`config.mk`:
```
export PLATFORM = ihp-sg13g2
export DESIGN_NAME = bus_debug_master
export DESIGN_NICKNAME = d
export VERILOG_FILES = /design/src/rtl/bus_debug_master_pkg.sv /design/src/rtl/resp_serializer.sv /design/src/rtl/bus_debug_master.sv
export SDC_FILE = /design/constraint.sdc
export NUM_CORES = 1
export LEC_CHECK = 0
export BUFFER_PORTS_ARGS = -buffer_cell sg13g2_buf_2
export CORE_ASPECT_RATIO = 1.5
export CORE_MARGIN = 35
export CORE_UTILIZATION = 40
export DETAILED_ROUTE_END_ITERATION = 6
export GPL_TIMING_DRIVEN = 1
export PLACE_DENSITY = 0.59
export SLEW_MARGIN = 15
export SYNTH_ARGS = -nofsm -noshare
export SYNTH_HDL_FRONTEND = slang
export SYNTH_SLANG_ARGS = --single-unit
```
`constraint.sdc`:
```
create_clock -name clk -period 3.2 [get_ports clk]
set_clock_uncertainty 0.05 [all_clocks]
set_input_delay 0.16 -clock clk [delete_from_list [all_inputs] [get_ports clk]]
set_output_delay 0.16 -clock clk [all_outputs]
set_load 0.02 [all_outputs]
```
`src/rtl/bus_debug_master_pkg.sv`:
```
// Shared definitions for the UART-driven bus debug master: FSM state
// encodings, response byte constants and the default command opcodes.
package bus_debug_master_pkg;

  // Command/bus FSM states of the top level
  typedef enum logic [2:0] {
    ST_IDLE   = 3'd0,
    ST_ADDR   = 3'd1,
    ST_DATA   = 3'd2,
    ST_REQ    = 3'd3,
    ST_ACCESS = 3'd4,
    ST_RESP   = 3'd5,
    ST_NAK    = 3'd6
  } state_t;

  // Response serializer handshake states
  typedef enum logic [1:0] {
    SER_IDLE  = 2'd0,
    SER_WAIT  = 2'd1,  // byte loaded, waiting for the sender to go idle
    SER_START = 2'd2,  // tx_start asserted, waiting for tx_busy
    SER_HOLD  = 2'd3   // byte accepted, waiting for tx_busy to fall
  } ser_state_t;

  localparam logic [7:0] ACK_BYTE     = 8'h4B;  // 'K'
  localparam logic [7:0] NAK_BYTE     = 8'h3F;  // '?'
  localparam logic [7:0] DEF_OP_WRITE = 8'h57;  // 'W'
  localparam logic [7:0] DEF_OP_READ  = 8'h52;  // 'R'

endpackage

```
`src/rtl/resp_serializer.sv`:
```
// Sends 1..4 response bytes MSB-first to a UART sender using the
// tx_start / tx_busy handshake. o_done is combinational so the parent can
// leave its response state on the very cycle after the last tx_busy falls.
module resp_serializer
  import bus_debug_master_pkg::*;
(
  input  logic        clk,
  input  logic        reset,
  input  logic        i_load,      // one-cycle load request, only honoured when idle
  input  logic [31:0] i_data,      // bytes to send, first byte in [31:24]
  input  logic [1:0]  i_last_idx,  // number of bytes minus one
  input  logic        tx_busy,
  output logic [7:0]  tx_data,
  output logic        tx_start,
  output logic        o_done
);

  ser_state_t  r_state;
  logic [23:0] r_shift;
  logic [1:0]  r_left;
  logic [7:0]  r_tx_data;
  logic        r_tx_start;

  assign tx_data  = r_tx_data;
  assign tx_start = r_tx_start;
  assign o_done   = (r_state == SER_HOLD) && !tx_busy && (r_left == 2'd0);

  // Byte-by-byte handshake: raise only when sender idle, drop on busy, next byte after busy falls
  always_ff @(posedge clk or negedge reset) begin
    if (!reset) begin
      r_state    <= SER_IDLE;
      r_shift    <= 24'h0;
      r_left     <= 2'd0;
      r_tx_data  <= 8'h00;
      r_tx_start <= 1'b0;
    end else begin
      case (r_state)
        SER_IDLE: begin
          if (i_load) begin
            r_shift   <= i_data[23:0];
            r_left    <= i_last_idx;
            r_tx_data <= i_data[31:24];
            if (!tx_busy) begin
              r_tx_start <= 1'b1;
              r_state    <= SER_START;
            end else begin
              r_state <= SER_WAIT;
            end
          end
        end
        SER_WAIT: begin
          if (!tx_busy) begin
            r_tx_start <= 1'b1;
            r_state    <= SER_START;
          end
        end
        SER_START: begin
          if (tx_busy) begin
            r_tx_start <= 1'b0;
            r_state    <= SER_HOLD;
          end
        end
        SER_HOLD: begin
          if (!tx_busy) begin
            if (r_left == 2'd0) begin
              r_state <= SER_IDLE;
            end else begin
              r_tx_data  <= r_shift[23:16];
              r_shift    <= {r_shift[15:0], 8'h00};
              r_left     <= r_left - 2'd1;
              r_tx_start <= 1'b1;
              r_state    <= SER_START;
            end
          end
        end
        default: r_state <= SER_IDLE;
      endcase
    end
  end

endmodule

```
`src/rtl/bus_debug_master.sv`:
```
// UART command parser and peripheral-bus master. Accepts 'W' addr[4] data[4]
// and 'R' addr[4] frames, performs one bus access after arbitration, and
// answers with 'K', the four read bytes, or '?' for an unknown opcode.
module bus_debug_master
  import bus_debug_master_pkg::*;
#(
  parameter logic [23:0] IDLE_TIMEOUT = 24'd1000000,
  parameter logic [7:0]  OP_WRITE     = DEF_OP_WRITE,
  parameter logic [7:0]  OP_READ      = DEF_OP_READ
) (
  input  logic        clk,
  input  logic        reset,
  input  logic [7:0]  rx_data,
  input  logic        rx_valid,
  output logic [7:0]  tx_data,
  output logic        tx_start,
  input  logic        tx_busy,
  output logic        bus_req,
  input  logic        bus_gnt,
  output logic        MemRead,
  output logic        MemWrite,
  output logic [31:0] Address,
  output logic [31:0] Write_data,
  input  logic [31:0] Read_data,
  output logic        frame_err
);

  state_t      r_state;
  logic        r_is_write;
  logic [1:0]  r_byte_cnt;
  logic [23:0] r_idle_cnt;
  logic [31:0] r_addr;
  logic [31:0] r_wdata;
  logic        r_bus_req;
  logic        r_mem_rd;
  logic        r_mem_wr;
  logic        r_frame_err;

  logic        w_is_op;
  logic        w_timeout;
  logic        w_ser_load;
  logic [31:0] w_ser_data;
  logic [1:0]  w_ser_last;
  logic        w_ser_done;

  assign w_is_op   = (rx_data == OP_WRITE) || (rx_data == OP_READ);
  // Expiry depends only on the counter, so a byte arriving on the expiry cycle loses
  assign w_timeout = (r_idle_cnt == (IDLE_TIMEOUT - 24'd1));

  // Response is loaded as ACCESS ends (captures Read_data) or as a bad opcode is seen
  assign w_ser_load = (r_state == ST_ACCESS) ||
                      ((r_state == ST_IDLE) && rx_valid && !w_is_op);
  assign w_ser_data = (r_state == ST_ACCESS) ?
                        (r_is_write ? {ACK_BYTE, 24'h0} : Read_data) :
                        {NAK_BYTE, 24'h0};
  assign w_ser_last = ((r_state == ST_ACCESS) && !r_is_write) ? 2'd3 : 2'd0;

  assign bus_req    = r_bus_req;
  assign MemRead    = r_mem_rd;
  assign MemWrite   = r_mem_wr;
  assign Address    = r_addr;
  assign Write_data = r_wdata;
  assign frame_err  = r_frame_err;

  resp_serializer u_ser (
    .clk        (clk),
    .reset      (reset),
    .i_load     (w_ser_load),
    .i_data     (w_ser_data),
    .i_last_idx (w_ser_last),
    .tx_busy    (tx_busy),
    .tx_data    (tx_data),
    .tx_start   (tx_start),
    .o_done     (w_ser_done)
  );

  // Command parse, inter-byte timeout, bus arbitration/access and response sequencing
  always_ff @(posedge clk or negedge reset) begin
    if (!reset) begin
      r_state     <= ST_IDLE;
      r_is_write  <= 1'b0;
      r_byte_cnt  <= 2'd0;
      r_idle_cnt  <= 24'd0;
      r_addr      <= 32'h0;
      r_wdata     <= 32'h0;
      r_bus_req   <= 1'b0;
      r_mem_rd    <= 1'b0;
      r_mem_wr    <= 1'b0;
      r_frame_err <= 1'b0;
    end else begin
      r_frame_err <= 1'b0;
      case (r_state)
        ST_IDLE: begin
          if (rx_valid) begin
            if (w_is_op) begin
              r_is_write <= (rx_data == OP_WRITE);
              r_byte_cnt <= 2'd0;
              r_idle_cnt <= 24'd0;
              r_state    <= ST_ADDR;
            end else begin
              r_frame_err <= 1'b1;
              r_state     <= ST_NAK;
            end
          end
        end
        ST_ADDR, ST_DATA: begin
          if (w_timeout) begin
            r_frame_err <= 1'b1;
            r_byte_cnt  <= 2'd0;
            r_idle_cnt  <= 24'd0;
            r_state     <= ST_IDLE;
          end else if (rx_valid) begin
            r_idle_cnt <= 24'd0;
            r_byte_cnt <= r_byte_cnt + 2'd1;
            if (r_state == ST_ADDR) begin
              r_addr <= {r_addr[23:0], rx_data};
            end else begin
              r_wdata <= {r_wdata[23:0], rx_data};
            end
            if (r_byte_cnt == 2'd3) begin
              if ((r_state == ST_ADDR) && r_is_write) begin
                r_state <= ST_DATA;
              end else begin
                r_bus_req <= 1'b1;
                r_state   <= ST_REQ;
              end
            end
          end else begin
            r_idle_cnt <= r_idle_cnt + 24'd1;
          end
        end
        ST_REQ: begin
          if (bus_gnt) begin
            r_mem_wr <= r_is_write;
            r_mem_rd <= !r_is_write;
            r_state  <= ST_ACCESS;
          end
        end
        ST_ACCESS: begin
          r_mem_wr  <= 1'b0;
          r_mem_rd  <= 1'b0;
          r_bus_req <= 1'b0;
          r_state   <= ST_RESP;
        end
        ST_RESP, ST_NAK: begin
          if (w_ser_done) begin
            r_state <= ST_IDLE;
          end
        end
        default: r_state <= ST_IDLE;
      endcase
    end
  end

endmodule

```
`ihp-sg13g2_excerpts/config.mk`:
```
# Some lines of ihp-sg13g2/config.mk
# A value set with ?= is a default, which the design's own settings replace.
export DONT_USE_CELLS += \
sg13g2_lgcp_1 \
sg13g2_sighold \
sg13g2_slgcp_1 \
sg13g2_dfrbp_2
export IO_PLACER_V ?= Metal2
export IO_PLACER_H ?= Metal3
export CORE_MARGIN ?= 17.5
export PLACE_DENSITY ?= 0.65
export MIN_ROUTING_LAYER    ?= Metal2
export MAX_ROUTING_LAYER    ?= Metal5
```
`ihp-sg13g2_excerpts/tech.lef`:
```
# Some lines of ihp-sg13g2/lef/sg13g2_tech.lef
LAYER Metal1
  TYPE ROUTING ;
  DIRECTION HORIZONTAL ;
  PITCH 0.42 ;
  WIDTH 0.16 ;
END Metal1
LAYER Metal2
  TYPE ROUTING ;
  DIRECTION VERTICAL ;
  PITCH 0.48 ;
  WIDTH 0.20 ;
END Metal2
LAYER Metal3
  TYPE ROUTING ;
  DIRECTION HORIZONTAL ;
  PITCH 0.42 ;
  WIDTH 0.20 ;
END Metal3
LAYER Metal4
  TYPE ROUTING ;
  DIRECTION VERTICAL ;
  PITCH 0.48 ;
  WIDTH 0.20 ;
END Metal4
LAYER Metal5
  TYPE ROUTING ;
  DIRECTION HORIZONTAL ;
  PITCH 0.42 ;
  WIDTH 0.20 ;
END Metal5
# Some lines of ihp-sg13g2/lef/sg13g2_stdcell.lef
SITE CoreSite
  CLASS CORE ;
  SIZE 0.48 BY 3.78 ;
END CoreSite
```
`ihp-sg13g2_excerpts/setRC.tcl`:
```
# Some lines of ihp-sg13g2/setRC.tcl
# kohm/um and pF/um, for estimates until the routed wires are extracted.
set_layer_rc -layer Metal2 -resistance 2.53519E-03 -capacitance 1.69121E-04
set_layer_rc -layer Metal3 -resistance 1.54329E-03 -capacitance 1.82832E-04
set_layer_rc -layer Metal4 -resistance 6.31424E-04 -capacitance 1.66454E-04
set_layer_rc -layer Metal5 -resistance 6.84051E-04 -capacitance 8.57431E-05
set_wire_rc -signal -resistance 2.07259E-03 -capacitance 1.73072E-04
set_wire_rc -clock -resistance 2.48603E-03 -capacitance 1.44812E-04
```
`ihp-sg13g2_excerpts/cells.lib`:
```
/* Excerpt of the cell library that the flow read, with its values unchanged. It holds, for a
   selection of cell families, the type with the most instances after synthesis (run 1). Some cells
   of the worst setup path after layout (run 1) are included. Delay tables are given for some arcs
   of that path. Everything else is left out. */
/* ihp-sg13g2/lib/sg13g2_stdcell_typ_1p20V_25C.lib */
library (sg13g2_stdcell_typ_1p20V_25C) {
  delay_model : table_lookup;
  capacitive_load_unit (1,pf);
  leakage_power_unit : "1pW";
  time_unit : "1ns";
  voltage_unit : "1V";
  nom_temperature : 25;
  nom_voltage : 1.2;
  operating_conditions (sg13g2_stdcell_typ_1p20V_25C) {
    process : 1;
    temperature : 25;
    voltage : 1.2;
  }
  lu_table_template (TIMING_DELAY_7x7ds1) {
    variable_1 : input_net_transition;
    variable_2 : total_output_net_capacitance;
  }
  cell (sg13g2_a21oi_1) {
    area : 9.072;
    cell_leakage_power : 114.477;
    pin (Y) {
      direction : "output";
      function : "!((A1*A2)+B1)";
      max_capacitance : 0.3;
    }
    pin (A1) {
      direction : "input";
      capacitance : 0.00301392;
    }
    pin (A2) {
      direction : "input";
      capacitance : 0.00304949;
    }
    pin (B1) {
      direction : "input";
      capacitance : 0.00287829;
    }
  }
  cell (sg13g2_buf_1) {
    area : 7.2576;
    pin (X) {
      direction : "output";
      function : "A";
      max_capacitance : 0.3;
      timing () {
        related_pin : "A";
        timing_sense : positive_unate;
        timing_type : combinational;
        cell_fall (TIMING_DELAY_7x7ds1) {
          index_1 ("0.0186, 0.0966, 0.174, 0.3294, 0.6408, 1.263, 2.5074");
          index_2 ("0.001, 0.0234, 0.039, 0.0648, 0.108, 0.18, 0.3");
          values ( \
            "0.0526983, 0.107891, 0.142774, 0.200168, 0.296146, 0.455843, 0.722237", \
            "0.0854813, 0.142136, 0.177085, 0.234525, 0.330515, 0.491617, 0.756459", \
            "0.105421, 0.163464, 0.198522, 0.256115, 0.352066, 0.511884, 0.778005", \
            "0.132725, 0.194589, 0.229552, 0.287209, 0.383192, 0.54323, 0.809102", \
            "0.16867, 0.237272, 0.27227, 0.32979, 0.425438, 0.585066, 0.851331", \
            "0.212305, 0.292907, 0.329177, 0.387075, 0.482603, 0.641712, 0.908017", \
            "0.262584, 0.362418, 0.402889, 0.463657, 0.559591, 0.719389, 0.985341" \
          );
        }
      }
    }
    pin (A) {
      direction : "input";
      capacitance : 0.00226339;
    }
  }
  cell (sg13g2_dfrbpq_1) {
    area : 48.9888;
    cell_leakage_power : 510.516;
    pin (Q) {
      direction : "output";
      function : "IQ";
      max_capacitance : 0.3;
    }
    pin (CLK) {
      direction : "input";
      capacitance : 0.00276968;
    }
    pin (D) {
      direction : "input";
      capacitance : 0.00141962;
    }
    pin (RESET_B) {
      direction : "input";
      capacitance : 0.00508666;
    }
    ff (IQ,IQN) {
      clear : "RESET_B'";
      clocked_on : "CLK";
      next_state : "D";
    }
  }
  cell (sg13g2_mux2_1) {
    area : 18.144;
    cell_leakage_power : 246.339;
    pin (X) {
      direction : "output";
      function : "(!S*A0)+(S*A1)";
      max_capacitance : 0.3;
    }
    pin (A0) {
      direction : "input";
      capacitance : 0.00278055;
    }
    pin (A1) {
      direction : "input";
      capacitance : 0.00288461;
    }
    pin (S) {
      direction : "input";
      capacitance : 0.00505031;
    }
  }
  cell (sg13g2_nor3_1) {
    area : 9.072;
    pin (Y) {
      direction : "output";
      function : "!(A+B+C)";
      max_capacitance : 0.3;
      timing () {
        related_pin : "B";
        timing_sense : negative_unate;
        timing_type : combinational;
        cell_rise (TIMING_DELAY_7x7ds1) {
          index_1 ("0.0186, 0.0966, 0.174, 0.3294, 0.6408, 1.263, 2.5074");
          index_2 ("0.001, 0.0234, 0.039, 0.0648, 0.108, 0.18, 0.3");
          values ( \
            "0.0713288, 0.270165, 0.406929, 0.632144, 1.00944, 1.63824, 2.68612", \
            "0.0964829, 0.298894, 0.436026, 0.66196, 1.03993, 1.66866, 2.71678", \
            "0.112423, 0.325133, 0.462346, 0.688677, 1.06671, 1.69619, 2.74478", \
            "0.133441, 0.375226, 0.51581, 0.743072, 1.12124, 1.75103, 2.80035", \
            "0.161297, 0.45986, 0.614888, 0.851935, 1.23404, 1.86441, 2.91316", \
            "0.203621, 0.587076, 0.772111, 1.03961, 1.44614, 2.08793, 3.13766", \
            "0.268895, 0.768212, 1.00489, 1.33168, 1.80298, 2.50073, 3.58586" \
          );
        }
      }
    }
    pin (A) {
      direction : "input";
      capacitance : 0.00301098;
    }
    pin (B) {
      direction : "input";
      capacitance : 0.00302226;
    }
    pin (C) {
      direction : "input";
      capacitance : 0.00289876;
    }
  }
  cell (sg13g2_o21ai_1) {
    area : 9.072;
    cell_leakage_power : 126.64;
    pin (Y) {
      direction : "output";
      function : "!((A1+A2)*B1)";
      max_capacitance : 0.3;
    }
    pin (A1) {
      direction : "input";
      capacitance : 0.00337155;
    }
    pin (A2) {
      direction : "input";
      capacitance : 0.0033406;
    }
    pin (B1) {
      direction : "input";
      capacitance : 0.00320963;
    }
  }
}
```
* After elaboration in Yosys (flattened, before gate mapping) *
Index checks and enable logic that the tools add are counted.

word-level totals
  register bits = 135
  input port bits = 45
  word-level logic and storage cells = 139

cells by class
  add/subtract/negate cells = 3
  equality and inequality tests = 28
  mux-type cells = 60
  bitwise gates (word level) = 2
  reductions and logical operators = 31

operator list
  kind                                                                number
  24-bit two-way mux                                                  7
  24-bit one-hot mux with 2 select lines                              2
  32-bit two-way mux                                                  2
  2-bit two-way mux                                                   14
  24-bit by 1-bit adder with 24-bit output (second input constant)    1
  24-bit by 20-bit == test with 1-bit output (second input constant)  1
  8-bit two-way mux                                                   3
  4-bit AND reduction                                                 6
  2-bit != test (second input constant)                               11
  3-bit two-way mux                                                   7
  8-bit by 7-bit == test with 1-bit output (second input constant)    2
  8-bit one-hot mux with 2 select lines                               1
  1-bit two-way mux                                                   15
  3-bit one-hot mux with 5 select lines                               1
  5-bit AND reduction                                                 2
  3-bit == test (second input constant)                               3
  1-bit one-hot mux with 2 select lines                               4
  2-bit one-hot mux with 2 select lines                               2
  2-bit one-hot mux with 4 select lines                               1
  2-bit nonzero test                                                  4
  2-bit == test (second input constant)                               3
  3-bit by 2-bit == test with 1-bit output (second input constant)    2
  1-bit logical AND                                                   6
  3-bit != test (second input constant)                               2
  14 further kinds                                                    22

* Longest topological paths before layout *
Gate-level depths: netlist (run 1).

  word-level depth = 7
  gate-level depth with buffers = 9

* Hierarchy *
A second synthesis (run 1) with hierarchy kept.

second synthesis, totals
  cell total of the unflattened synthesis = 608
  area total of the unflattened synthesis = 12,362.9 µm²

modules (own cells, without submodules)
  module            times used  cells each  area each (µm²)
  bus_debug_master  1           467         8,972.0
  resp_serializer   1           141         3,391.0

* Worst setup path before layout (run 1) *
No wires, ideal clock.

  path kind = register to register
  start = register r_idle_cnt[0]
  end = register r_addr[10] (netlist: Address[10])
  setup time = 0.119 ns
  arrival = 1.263 ns
  data required time = 3.031 ns
  slack = 1.769 ns
  stages on the path, launching flop included = 9
  buffers on the path = 3
  cell sequence = dfrbpq_1 -> buf_16 -> and4_1 -> buf_8 -> nand3_1 -> nor4_2 -> nor3_2 -> buf_8 -> mux2_1

on the way
  word-level cells in the longest chain between the ends = 3

RTL lines
  item                                        RTL line                 RTL
  start: declaration                          bus_debug_master.sv:31   logic [23:0] r_idle_cnt;
  start signal: assignment                    bus_debug_master.sv:129  r_idle_cnt <= r_idle_cnt + 24'd1;
  24-bit by 20-bit == test with 1-bit output  bus_debug_master.sv:48   assign w_timeout = (r_idle_cnt == (IDLE_TIMEOUT - 24'd1));
  1-bit NOT (no line)                         n/a
  4-bit AND reduction (no line)               n/a
  end signal: assignment                      bus_debug_master.sv:116  r_addr <= {r_addr[23:0], rx_data};
  end: declaration                            bus_debug_master.sv:32   logic [31:0] r_addr;

No other way between the ends.
A chain may end at the register's enable or synchronous reset.

* Worst setup path after layout (run 1) *
  start = register r_state[1]
  end = register u_ser.r_shift[9]

on the way
  word-level cells in the longest chain between the ends = 6

RTL lines
  item                                                RTL line                 RTL
  start: declaration                                  bus_debug_master.sv:28   state_t r_state;
  start signal: assignment                            bus_debug_master.sv:80   r_state <= ST_IDLE;
  start signal: assignment                            bus_debug_master.sv:99   r_state <= ST_ADDR;
  start signal: assignment                            bus_debug_master.sv:102  r_state <= ST_NAK;
  3-bit logical NOT                                   bus_debug_master.sv:52   ((r_state == ST_IDLE) && rx_valid && !w_is_op);
  1-bit logical AND (2 in series)                     bus_debug_master.sv:52
  1-bit logical OR                                    bus_debug_master.sv:51   assign w_ser_load = (r_state == ST_ACCESS) ||
  2-bit by 1-bit != test with 1-bit output (no line)  n/a
  4-bit AND reduction (no line)                       n/a
  end signal: assignment                              resp_serializer.sv:40    r_shift <= i_data[23:0];
  end signal: assignment                              resp_serializer.sv:69    r_shift <= {r_shift[15:0], 8'h00};
  end: declaration                                    resp_serializer.sv:19    logic [23:0] r_shift;

Parallel ways exist; a longest one is shown, timed or not. The select of a mux whose other input is x is not followed.

* Use of the excerpt's cells after synthesis (run 1) *
cells by type
  cell              number  total area (µm²)
  dfrbpq_1          135     6,613.5
  mux2_1            66      1,197.5
  o21ai_1           64      580.6
  a21oi_1           42      381.0
  buf_1             25      181.4
  nor3_1            15      136.1
  other types (29)  232     2,341.5
  total             579     11,431.7

* Slew, load and delay along the final worst setup path (run 1) *
With extracted wires. A load is pins plus wire; the timer also models wire resistance, so a delay can differ from the table's value at that load.

start of the path
  path kind = register to register
  clock arrival at the launching flip-flop = 0.3533 ns

arc by arc
  cell      pins      transitions   wire delay to the input (ns)  input transition (ns)  fanout  load (pF)  cell delay (ns)
  dfrbpq_1  CLK to Q  rise to fall  0.0000                        0.0235                 4       0.0136     0.1874
  buf_1     A to X    fall to fall  0.0001                        0.0499                 8       0.0344     0.1459
  nor2_2    B to Y    fall to rise  0.0003                        0.1119                 7       0.0328     0.1671
  nand2_1   B to Y    rise to fall  0.0005                        0.1553                 5       0.0233     0.1883
  nor3_1    B to Y    fall to rise  0.0001                        0.1539                 6       0.0302     0.3774
  buf_1     A to X    rise to rise  0.0005                        0.4004                 7       0.0289     0.2285
  buf_1     A to X    rise to rise  0.0001                        0.1258                 5       0.0227     0.1552
  buf_1     A to X    rise to rise  0.0002                        0.1001                 8       0.0398     0.1958
  a22oi_1   A2 to Y   rise to fall  0.0007                        0.1675                 1       0.0046     0.1155
  o21ai_1   B1 to Y   fall to rise  0.0000                        0.0685                 1       0.0043     0.0547

end of the path
  arrival = 2.1718 ns
  data required time = 3.3761 ns
  slack = 1.2042 ns

==> reports/metrics.csv, run 1 <==
metric;value;unit
Most common cell on crit path;buf_1;
area growth from synthesis to layout;27.8;%
DR pass1 iterations;4;
gr usage total;5.69;%
Worst Path Arrival;2170;ps
Hold Crit Class;input pin to flip-flop;
number of synthesized register bits;135;
share of the synthesized area in the top cell type;57.9;%
# Taps;0;
crit end category;flip-flop;
crit start category;flip-flop;
Final min period;2000;ps
relative slew slack;84.0;%
slowest CP cell;nor3_1;
Max clock buf depth;3;
Metal3 WL;11900;um
worst-path cell chain;buf_1 -> nor2_2 -> nand2_1 -> nor3_1 -> buf_1 -> buf_1 -> buf_1 -> a22oi_1 -> o21ai_1;
total length of routed Metal4 wires;651;um
largest net degree at the start of global routing;17;
CORE AREA;0.0281;mm^2
Fin Setup TNS;0;ps
RSZ-0062 raised after global routing;false;
post-route design area;0.0146;mm^2
# hold bufs at CTS;39;
Die Ht;277;um
wire length on Metal2;12400;um
starting DRC count in detailed routing;225;
final count of negative-setup-slack endpoints;0;
Post-route DRC;0;
Post-CTS Setup Bufs;0;
largest delay contributor family on the critical path;buffers and inverters;
leak pwr;964;nW
Mapped Avg Cell Area;19.7;um^2
Final HPWL DP;18800;um
top post-synthesis cells by count;dfrbpq_1, mux2_1, o21ai_1, a21oi_1, inv_1;
Mapped Cells;579;
Crit path required time;3380;ps
Reg clk slew, reported paths;30;ps
Via Count;5118;
Die ar.;0.0576;mm^2
Site Rows;54;
clk sink count;135;
failing checks;max-fanout violations;
status;finished with violations;
sequential area share after synthesis;57.9;%
YS warnings;1;
CP Class;flip-flop to flip-flop;
max-fanout violation count;1;
post-DR wirelength/cell;30.8;um
Buf+Inv Stages, Crit Path;4;
ant diodes;0;
Post-DP Area;0.0124;mm^2
Cell variety after synth;35;
TritonCTS Buffers;49;
global route total overflow;0;
mapped cell area;0.0114;mm^2
PwrDens;491;mW/mm^2
count leader, synth;dfrbpq_1;
total power draw;7.17;mW
Final Hold Fails;0;
WHS;49.1;ps
IO buf count;121;
syn nets;624;
dominant synthesized flop cell;dfrbpq_1;
worst slew pin tran;400;ps
layout net count;849;
CP Max Fanout;8;
Root Buffer Master;buf_8;
Slew Limit Fails;0;
largest area contributor in the netlist;dfrbpq_1;
die span in x;208;um
Max VDD drop;4100;uV
fmax;501;MHz
number of antenna violations at the first check in global routing;0;
final period utilization;62.4;%
most area-consuming cells after synthesis;dfrbpq_1, mux2_1, o21ai_1, a21oi_1, a22oi_1;
CTS tree;done;
first-pass GRT wire length;37600;um
GPL Wtd Cong;0.571;
maxcap violations;0;
clock latency at the later pin of the worst-skew pair;370;ps
PostCTS Resize Cnt;0;
Vias/cell;6.33;
vias in the first global route;5250;
I/O pins;122;
max incr delay on CP;380;ps
H-tree Lvls;5;
fraction of layout cells with a size suffix above 1;22.5;%
Initial Utilization;40.7;%
Post-DRT Antenna Nets;0;
Routed Wire Length;25000;um
-- where the power goes --
group | total [mW] | switching [mW] | internal, mW
Clock | 2.10 | 0.616 | 1.49
Sequential | 3.40 | 0.272 | 3.12
Combinational | 1.67 | 0.937 | 0.735
Total | 7.17 | 1.83 | 5.34
-- final cells by class --
class	instances	area, um^2
Timing Repair Buffer	218	2160
Inverter	38	207
Clock inverter	7	38.1
Clock buffer	49	1500
Sequential cell	135	6610
Multi-Input combinational cell	362	4090
Fill cell	1504	13500
-- registers in the layout, summed over array words and instances (netlist names), 2 cells and up --
| signal | cells |
|---|---|
| Address | 32 |
| u_ser.tx_data | 8 |
| Write_data | 32 |
| r_byte_cnt | 2 |
| u_ser.r_left | 2 |
| u_ser.r_shift | 24 |
| r_idle_cnt | 24 |
| r_state | 3 |
| u_ser.r_state | 2 |
-- path summary, 6_finish.rpt --
check	slack [ps]	endpoint	from	depth (start not counted)
min	50	frame_err	rx_valid	5
max in group asynchronous	1800	Write_data[1]	reset	6
min reg2reg	250	frame_err	r_state[2]	1
min in group asynchronous	360	u_ser.tx_data[3]	reset	2
max reg2reg	1200	u_ser.r_shift[9]	r_state[1]	9
max	1200	u_ser.r_shift[9]	r_state[1]	9
-- metal layers --
metal,vias up,share of wire (%),global-route usage (%)
Metal1,2607,-,-
Metal2,2395,50,13.8
Metal3,116,48,9.31
Metal4,0,2.6,0.0978
Metal5,-,0,0
-- cell families (layout without fill, tap and decap cells) --
family	after synthesis	after routing	synth area share (%)
buffers and inverters	82	312	6.36
and+or+nand+nor	147	147	12.1
DFF	135	135	57.9
AOI/OAI and AO/OA	142	142	12.1
muxes	70	70	11.2
xor gates and xnor gates	3	3	0.381
-- layout by cell type, fill, tap and decap left out, types with 13 or more instances in the layout --
| cell | Yosys | routed |
|---|---|---|
| dfrbpq_1 | 135 | 135 |
| buf_2 | 9 | 121 |
| mux2_1 | 66 | 66 |
| o21ai_1 | 64 | 64 |
| buf_1 | 25 | 58 |
| inv_1 | 38 | 45 |
| a21oi_1 | 42 | 42 |
| dlygate4sd3_1 | 0 | 39 |
| buf_8 | 9 | 33 |
| nand2_1 | 30 | 30 |
| nor2_1 | 28 | 28 |
| a22oi_1 | 23 | 23 |
| buf_16 | 1 | 16 |
| nor3_1 | 15 | 15 |
| nand3_1 | 13 | 13 |
| nand4_1 | 13 | 13 |
-- worst register-to-register path, delay by kind of cell, from the launching register on --
| kind | cells | stage delay (ps) |
|---|---|---|
| AO/OA/AOI/OAI | 2 | 170 |
| flip-flops | 1 | 190 |
| buffers and inverters | 4 | 740 |
| AND/OR/NAND/NOR | 3 | 740 |
-- stage by stage --
step / worst slack, ps / utilization (%) / cells
floorplan: 1770 / - / 579
detailed placement: 1180 / 44.2 / 714
CTS: 1180 / 52.0 / 809
finish: 1200 / 52.0 / 809
global route: 1010 / 52.0 / 809
global placement: 1210 / 44.2 / 714
Power figures use the tool's default switching activity.
==> inputs of run 2 (changes only) <==
--- a/config.mk
+++ b/config.mk
@@ -5,13 +5,14 @@
 export SDC_FILE = /design/constraint.sdc
 export NUM_CORES = 1
 export LEC_CHECK = 0
+export ABC_AREA = 1
 export BUFFER_PORTS_ARGS = -buffer_cell sg13g2_buf_2
 export CORE_ASPECT_RATIO = 1.5
 export CORE_MARGIN = 35
 export CORE_UTILIZATION = 40
 export DETAILED_ROUTE_END_ITERATION = 6
 export GPL_TIMING_DRIVEN = 1
-export PLACE_DENSITY = 0.59
+export PLACE_DENSITY = 0.61
 export SLEW_MARGIN = 15
 export SYNTH_ARGS = -nofsm -noshare
 export SYNTH_HDL_FRONTEND = slang
==> constraint.sdc (replaced) <==
create_clock -name clk -period 1.8 [get_ports clk]
set_clock_uncertainty 0.05 [all_clocks]
set_input_delay 0.09 -clock clk [delete_from_list [all_inputs] [get_ports clk]]
set_output_delay 0.09 -clock clk [all_outputs]
set_load 0.02 [all_outputs]
==> reports/metrics.csv, run 2 <==
metric;value;unit;change
status;finished with violations;;
failing checks;max-fanout violations;;
TritonCTS Buffers;49;;unchanged
top post-synthesis cells by count;dfrbpq_1, nand2_1, inv_1, o21ai_1, mux2_1;;
Site Rows;52;;-3.7%
Slew Limit Fails;0;;unchanged
internal power;9.12;mW;+71%
total length of routed Metal4 wires;780;um;+20%
Die Ht;272;um;-1.8%
Post-DRT Antenna Nets;0;;unchanged
Worst Path Arrival;1850;ps;-320 ps
P_sw;3.23;mW;+77%
Hold Crit Class;input pin to flip-flop;;
post-route design area;0.0146;mm^2;about the same
vias in the first global route;5351;;+1.9%
Combinational Power Share;24.1;%;+0.8 points
Root Buffer Master;buf_8;;
layout net count;908;;+6.9%
post-DR wirelength/cell;28.9;um;-6.2%
syn nets;651;;+4.3%
Crit path required time;1970;ps;-1410 ps
slowest CP cell;dlygate4sd3_1;;
ant diodes;0;;unchanged
IO buf count;121;;unchanged
Final Hold Fails;0;;unchanged
Most common cell on crit path;nand2_1;;
leak pwr;857;nW;-11%
area growth from synthesis to layout;34.0;%;
Die ar.;0.0557;mm^2;-3.3%
Initial Utilization;41.3;%;+0.61 points
largest area contributor in the netlist;dfrbpq_1;;
DR pass1 iterations;4;;unchanged
Routed Wire Length;25100;um;+0.61%
Cell variety after synth;31;;-11%
gr usage total;6.00;%;+0.31 points
crit end category;flip-flop;;
crit start category;input pin;;
most frequent cells in the layout;dfrbpq_1, buf_2, nand2_1;;
YS warnings;1;;unchanged
fraction of layout cells with a size suffix above 1;23.0;%;+0.54 points
worst slew pin tran;436;ps;+35.2 ps
max incr delay on CP;360;ps;-20 ps
mapped cell area;0.0109;mm^2;-4.7%
H-tree Lvls;5;;unchanged
first-pass GRT wire length;38000;um;+1.2%
global route total overflow;0;;unchanged
number of synthesized register bits;135;;unchanged
clk sink count;135;;unchanged
final period utilization;92.9;%;
starting DRC count in detailed routing;252;;+12%
switch share;26.2;%;+0.72 points
largest net degree at the start of global routing;17;;unchanged
most area-consuming cells after synthesis;dfrbpq_1, mux2_1, nand2_1, o21ai_1, inv_1;;
# Taps;0;;unchanged
PwrDens;846;mW/mm^2;+72%
Clock Power Share;30.3;%;+1.0 points
total power draw;12.3;mW;+72%
sequential area share after synthesis;60.7;%;+2.8 points
Max VDD drop;9720;uV;+140%
Mapped Avg Cell Area;18.0;um^2;-8.9%
fmax;598;MHz;
CORE AREA;0.0264;mm^2;-6.1%
Via Count;5117;;-0.020%
die span in x;205;um;-1.6%
Post-route DRC;0;;unchanged
Final HPWL DP;19100;um;+1.2%
Reg clk slew, reported paths;20;ps;about the same
count leader, synth;dfrbpq_1;;
max-fanout violation count;1;;unchanged
relative slew slack;82.6;%;-1.4 points
Metal3 WL;11500;um;-4.0%
Flop pwr share;45.6;%;-1.8 points
dominant synthesized flop cell;dfrbpq_1;;
I/O pins;122;;unchanged
Post-DP Area;0.0123;mm^2;-1.1%
CP Class;input pin to flip-flop;;
maxcap violations;0;;unchanged
worst-path cell chain;dlygate4sd3_1 -> buf_2 -> inv_1 -> nand2_1 -> nor2_1 -> nand3_1 -> nand2_1 -> nand4_1 -> nand3_1 -> buf_4 -> buf_2 -> buf_8 -> buf_1 -> nand2_1 -> o21ai_1;;
commonest non-fill, non-tap cell in the layout;dfrbpq_1;;
CP Max Fanout;8;;unchanged
wire length on Metal2;12900;um;+4.1%
Max clock buf depth;3;;unchanged
number of antenna violations at the first check in global routing;0;;unchanged
final count of negative-setup-slack endpoints;0;;unchanged
CTS tree;done;;
share of the synthesized area in the top cell type;60.7;%;+2.8 points
GPL Wtd Cong;0.569;;-0.33%
clock latency at the later pin of the worst-skew pair;370;ps;about the same
Mapped Cells;606;;+4.7%
Vias/cell;5.90;;-6.8%
Final min period;1670;ps;
[run 2: changes by cell type after synthesis, moves of 6 or more]
cell,before,now
inv_1,38,70
buf_8,9,2
nand4_1,13,6
nor2_1,28,38
nand2_1,30,104
a21oi_1,42,25
or3_1,9,0
mux2_1,66,42
buf_1,25,8
nor3_1,15,27
a21o_1,8,2
[run 2: layout make-up]
cell class                 instances  area, um^2
clock inverter                     7        38.1
inverter                          72         399
timing repair buffer             232        2420
multi-input combinational        373        3630
sequential                       135        6610
clock buffer                      49        1500
fill                            1388       11800
[run 2: metal layers]
layer   vias up  track usage, %  share of wire [%]
Metal1     2653               -                  -
Metal2     2374            14.7                 51
Metal3       90            9.65                 46
Metal4        0           0.235                3.1
Metal5        -               0                  0
[run 2: cell families (layout without fill, tap and decap cells)]
family | count (synthesis) | in the layout | share of synthesized area [%]
buf+inv | 98 | 360 | 6.06
compound gates | 117 | 117 | 10.2
simple gates | 213 | 213 | 15.9
flops | 135 | 135 | 60.7
mux | 42 | 42 | 6.99
xor+xnor | 1 | 1 | 0.133
[run 2: worst paths after layout]
path	start	endpoint	slack, ps	depth (start not counted)
min in group asynchronous	reset	Write_data[15]	310	2
hold / removal	Read_data[30]	u_ser.tx_data[6]	20	4
hold reg to reg	r_byte_cnt[1]	r_byte_cnt[1]	230	2
max in group asynchronous	reset	Write_data[27]	770	5
setup reg to reg	r_state[0]	u_ser.r_shift[22]	170	11
setup / recovery	rx_data[5]	u_ser.r_shift[22]	130	15
[run 2: timing repair]
item / 4_1_cts / 5_1_grt
hold buffers: 44 / 0
hold endpoints to repair: 57 / 0
setup buffers: 0 / 5
resized for setup: 0 / 1
setup endpoints to repair: 0 / 21
[run 2: power by group through the flow]
stage / clock network [mW] / registers, mW / logic, mW
after floorplan: 0 / 5.97 / 1.35
after global placement: 0 / 5.64 / 2.85
after detailed placement: 0 / 5.67 / 2.89
after CTS: 3.77 / 5.65 / 2.97
after global routing: 3.94 / 5.72 / 3.28
final: 3.74 / 5.63 / 2.97
[run 2: metrics by stage]
stage | hold WS (ps) | setup TNS (ps) | setup slack (ps) | utilization (%) | cells
floorplan | 131 | 0 | 471 | - | 606
global placement | 217 | 0 | 144 | 46.6 | 763
detailed placement | 219 | 0 | 109 | 46.6 | 763
CTS | 8.48 | 0 | 78.8 | 55.1 | 863
global route | 19.9 | -5.98 | -5.98 | 55.3 | 868
finish | 20.9 | 0 | 128 | 55.3 | 868
[run 2: critical path, delay by kind of cell]
kind,cells,cell delay [ps]
and+or+nand+nor,7,710
buffers and inverters,7,980
AOI/OAI and AO/OA,1,60
==> inputs of run 3 (changes only) <==
--- a/config.mk
+++ b/config.mk
@@ -7,12 +7,14 @@
 export LEC_CHECK = 0
 export ABC_AREA = 1
 export BUFFER_PORTS_ARGS = -buffer_cell sg13g2_buf_2
+export CELL_PAD_IN_SITES_DETAIL_PLACEMENT = 1
+export CELL_PAD_IN_SITES_GLOBAL_PLACEMENT = 2
 export CORE_ASPECT_RATIO = 1.5
 export CORE_MARGIN = 35
-export CORE_UTILIZATION = 40
+export CORE_UTILIZATION = 34
 export DETAILED_ROUTE_END_ITERATION = 6
 export GPL_TIMING_DRIVEN = 1
-export PLACE_DENSITY = 0.61
+export PLACE_DENSITY = 0.75
 export SLEW_MARGIN = 15
 export SYNTH_ARGS = -nofsm -noshare
 export SYNTH_HDL_FRONTEND = slang
==> reports/metrics.csv, run 3 (synthesis gave the netlist of run 2 again) <==
metric;value;unit;change
CORE AREA;0.0314;mm^2;+19%
Max clock buf depth;3;;unchanged
clk sink count;135;;unchanged
Buf+Inv Stages, Crit Path;6;;-1
Root Buffer Master;buf_8;;
crit start category;input pin;;
starting DRC count in detailed routing;201;;-20%
Post-route DRC;0;;unchanged
CTS tree;done;;
vias in the first global route;5610;;+4.8%
Crit path required time;1980;ps;about the same
layout net count;912;;+0.44%
ant diodes;0;;unchanged
Initial Utilization;34.7;%;-6.6 points
H-tree Lvls;5;;unchanged
final period utilization;89.8;%;-3.1 points
PwrDens;850;mW/mm^2;+0.52%
CP Class;input pin to flip-flop;;
IO buf count;121;;unchanged
# Taps;0;;unchanged
Die ar.;0.0625;mm^2;+12%
worst slew pin tran;449;ps;+13.5 ps
fmax;618;MHz;+3.4%
commonest non-fill, non-tap cell in the layout;dfrbpq_1;;
RSZ-0062 raised after global routing;true;;
post-DR wirelength/cell;31.6;um;+9.1%
CP Max Fanout;6;;-2
largest net degree at the start of global routing;17;;unchanged
Max VDD drop;11300;uV;+17%
Vias/cell;5.96;;+1.0%
max-fanout violation count;1;;unchanged
Final Util;46.4;%;-8.9 points
I/O pins;122;;unchanged
Site Rows;57;;+9.6%
failing checks;max-fanout violations;;
Slew Limit Fails;0;;unchanged
most frequent cells in the layout;dfrbpq_1, buf_2, nand2_1;;
worst-path cell chain;dlygate4sd3_1 -> buf_2 -> inv_1 -> nand2_1 -> nor2_1 -> nand3_1 -> buf_1 -> a21oi_2 -> buf_1 -> buf_1 -> nand2_1 -> nor2_1 -> nand2_1 -> a21oi_1;;
DR pass1 iterations;4;;unchanged
first-pass GRT wire length;42100;um;+11%
Final HPWL DP;21100;um;+11%
GPL Wtd Cong;0.569;;about the same
relative slew slack;82.1;%;-0.54 points
number of antenna violations at the first check in global routing;0;;unchanged
post-route design area;0.0146;mm^2;-0.14%
max incr delay on CP;360;ps;about the same
maxcap violations;0;;unchanged
area growth from synthesis to layout;33.8;%;
Fin Setup TNS;0;ps;unchanged
largest delay contributor family on the critical path;buffers and inverters;;
Worst Path Arrival;1800;ps;-50 ps
slowest CP cell;dlygate4sd3_1;;
status;finished with violations;;
Post-DP Area;0.0123;mm^2;about the same
global route total overflow;0;;unchanged
Hold Crit Class;input pin to flip-flop;;
Via Count;5193;;+1.5%
WHS;11.2;ps;-9.68 ps
crit end category;flip-flop;;
Reg clk slew, reported paths;20;ps;about the same
die span in x;216;um;+5.6%
Final Hold Fails;0;;unchanged
Final min period;1620;ps;-54.9 ps
Routed Wire Length;27500;um;+9.6%
gr usage total;5.82;%;-0.19 points
fraction of layout cells with a size suffix above 1;22.9;%;-0.11 points
final count of negative-setup-slack endpoints;0;;unchanged
Post-DRT Antenna Nets;0;;unchanged
leak pwr;1090;nW;+27%
Die Ht;289;um;+6.3%
TritonCTS Buffers;49;;unchanged
clock latency at the later pin of the worst-skew pair;370;ps;about the same
==> run 3: cell count changes in the layout (fill, tap and decap cells not counted), sizes merged <==
cell         previous run  this run
buf                   237       242
dlygate4sd3            44        43
==> run 3: final timing paths <==
kind / startpoint / to / slack, ps / cells past startpoint
worst max-delay path: rx_data[5] / r_idle_cnt[18] / 180 / 14
worst min-delay path: Read_data[29] / u_ser.tx_data[5] / 10 / 5
worst max register to register: r_state[0] / r_idle_cnt[18] / 200 / 12
worst min register to register: u_ser.tx_start / u_ser.tx_start / 240 / 2
max in group asynchronous: reset / MemWrite / 790 / 4
min in group asynchronous: reset / r_idle_cnt[23] / 320 / 2
==> run 3: area by class of cell <==
class                   instances  area, um^2
inverters                      72         399
clock buffers                  49        1500
fillers                      2086       16900
clock inverters                 7        38.1
repair buffers                236        2390
multi-input cells             373        3640
flip-flops and latches        135        6610
==> run 3: metrics by stage <==
step	power, mW	setup WS (ps)	std cells
final	12.4	183	872
after global routing	13.0	-5.04	872
after CTS	12.5	94.8	870
after detailed placement	8.61	122	771
after global placement	8.52	181	771
after floorplan	7.32	471	606
==> run 3: metal layers <==
metal	vias to the layer above	routed length, um	GRT usage [%]
Metal1	2662	-	-
Metal2	2456	14800	14.6
Metal3	73	12200	9.19
Metal4	2	512	0.0615
Metal5	-	1	0
==> run 3: timing repair <==
action                                  in CTS  in global routing
endpoints found under the hold margin       54                  0
hold buffers                                43                  0
setup buffers                                0                  2
endpoints found under the setup margin       0                 20
gates resized for setup                      0                  6
==> run 3: worst register-to-register path, stage by stage, from the launching register on <==
cell	delay, ps
dfrbpq_1	210
nor2_2	70
inv_1	100
nor2_1	110
nand2_1	70
nand2_1	70
a21oi_2	160
buf_1	140
buf_1	100
nand2_1	80
nor2_1	120
nand2_1	100
a21oi_1	80
==> run 3: report_power, final <==
| group | switching (mW) | total, mW | internal (mW) |
|---|---|---|---|
| registers | 0.383 | 5.64 | 5.26 |
| logic | 1.79 | 2.98 | 1.18 |
| clock network | 1.13 | 3.77 | 2.64 |
| total | 3.31 | 12.4 | 9.09 |
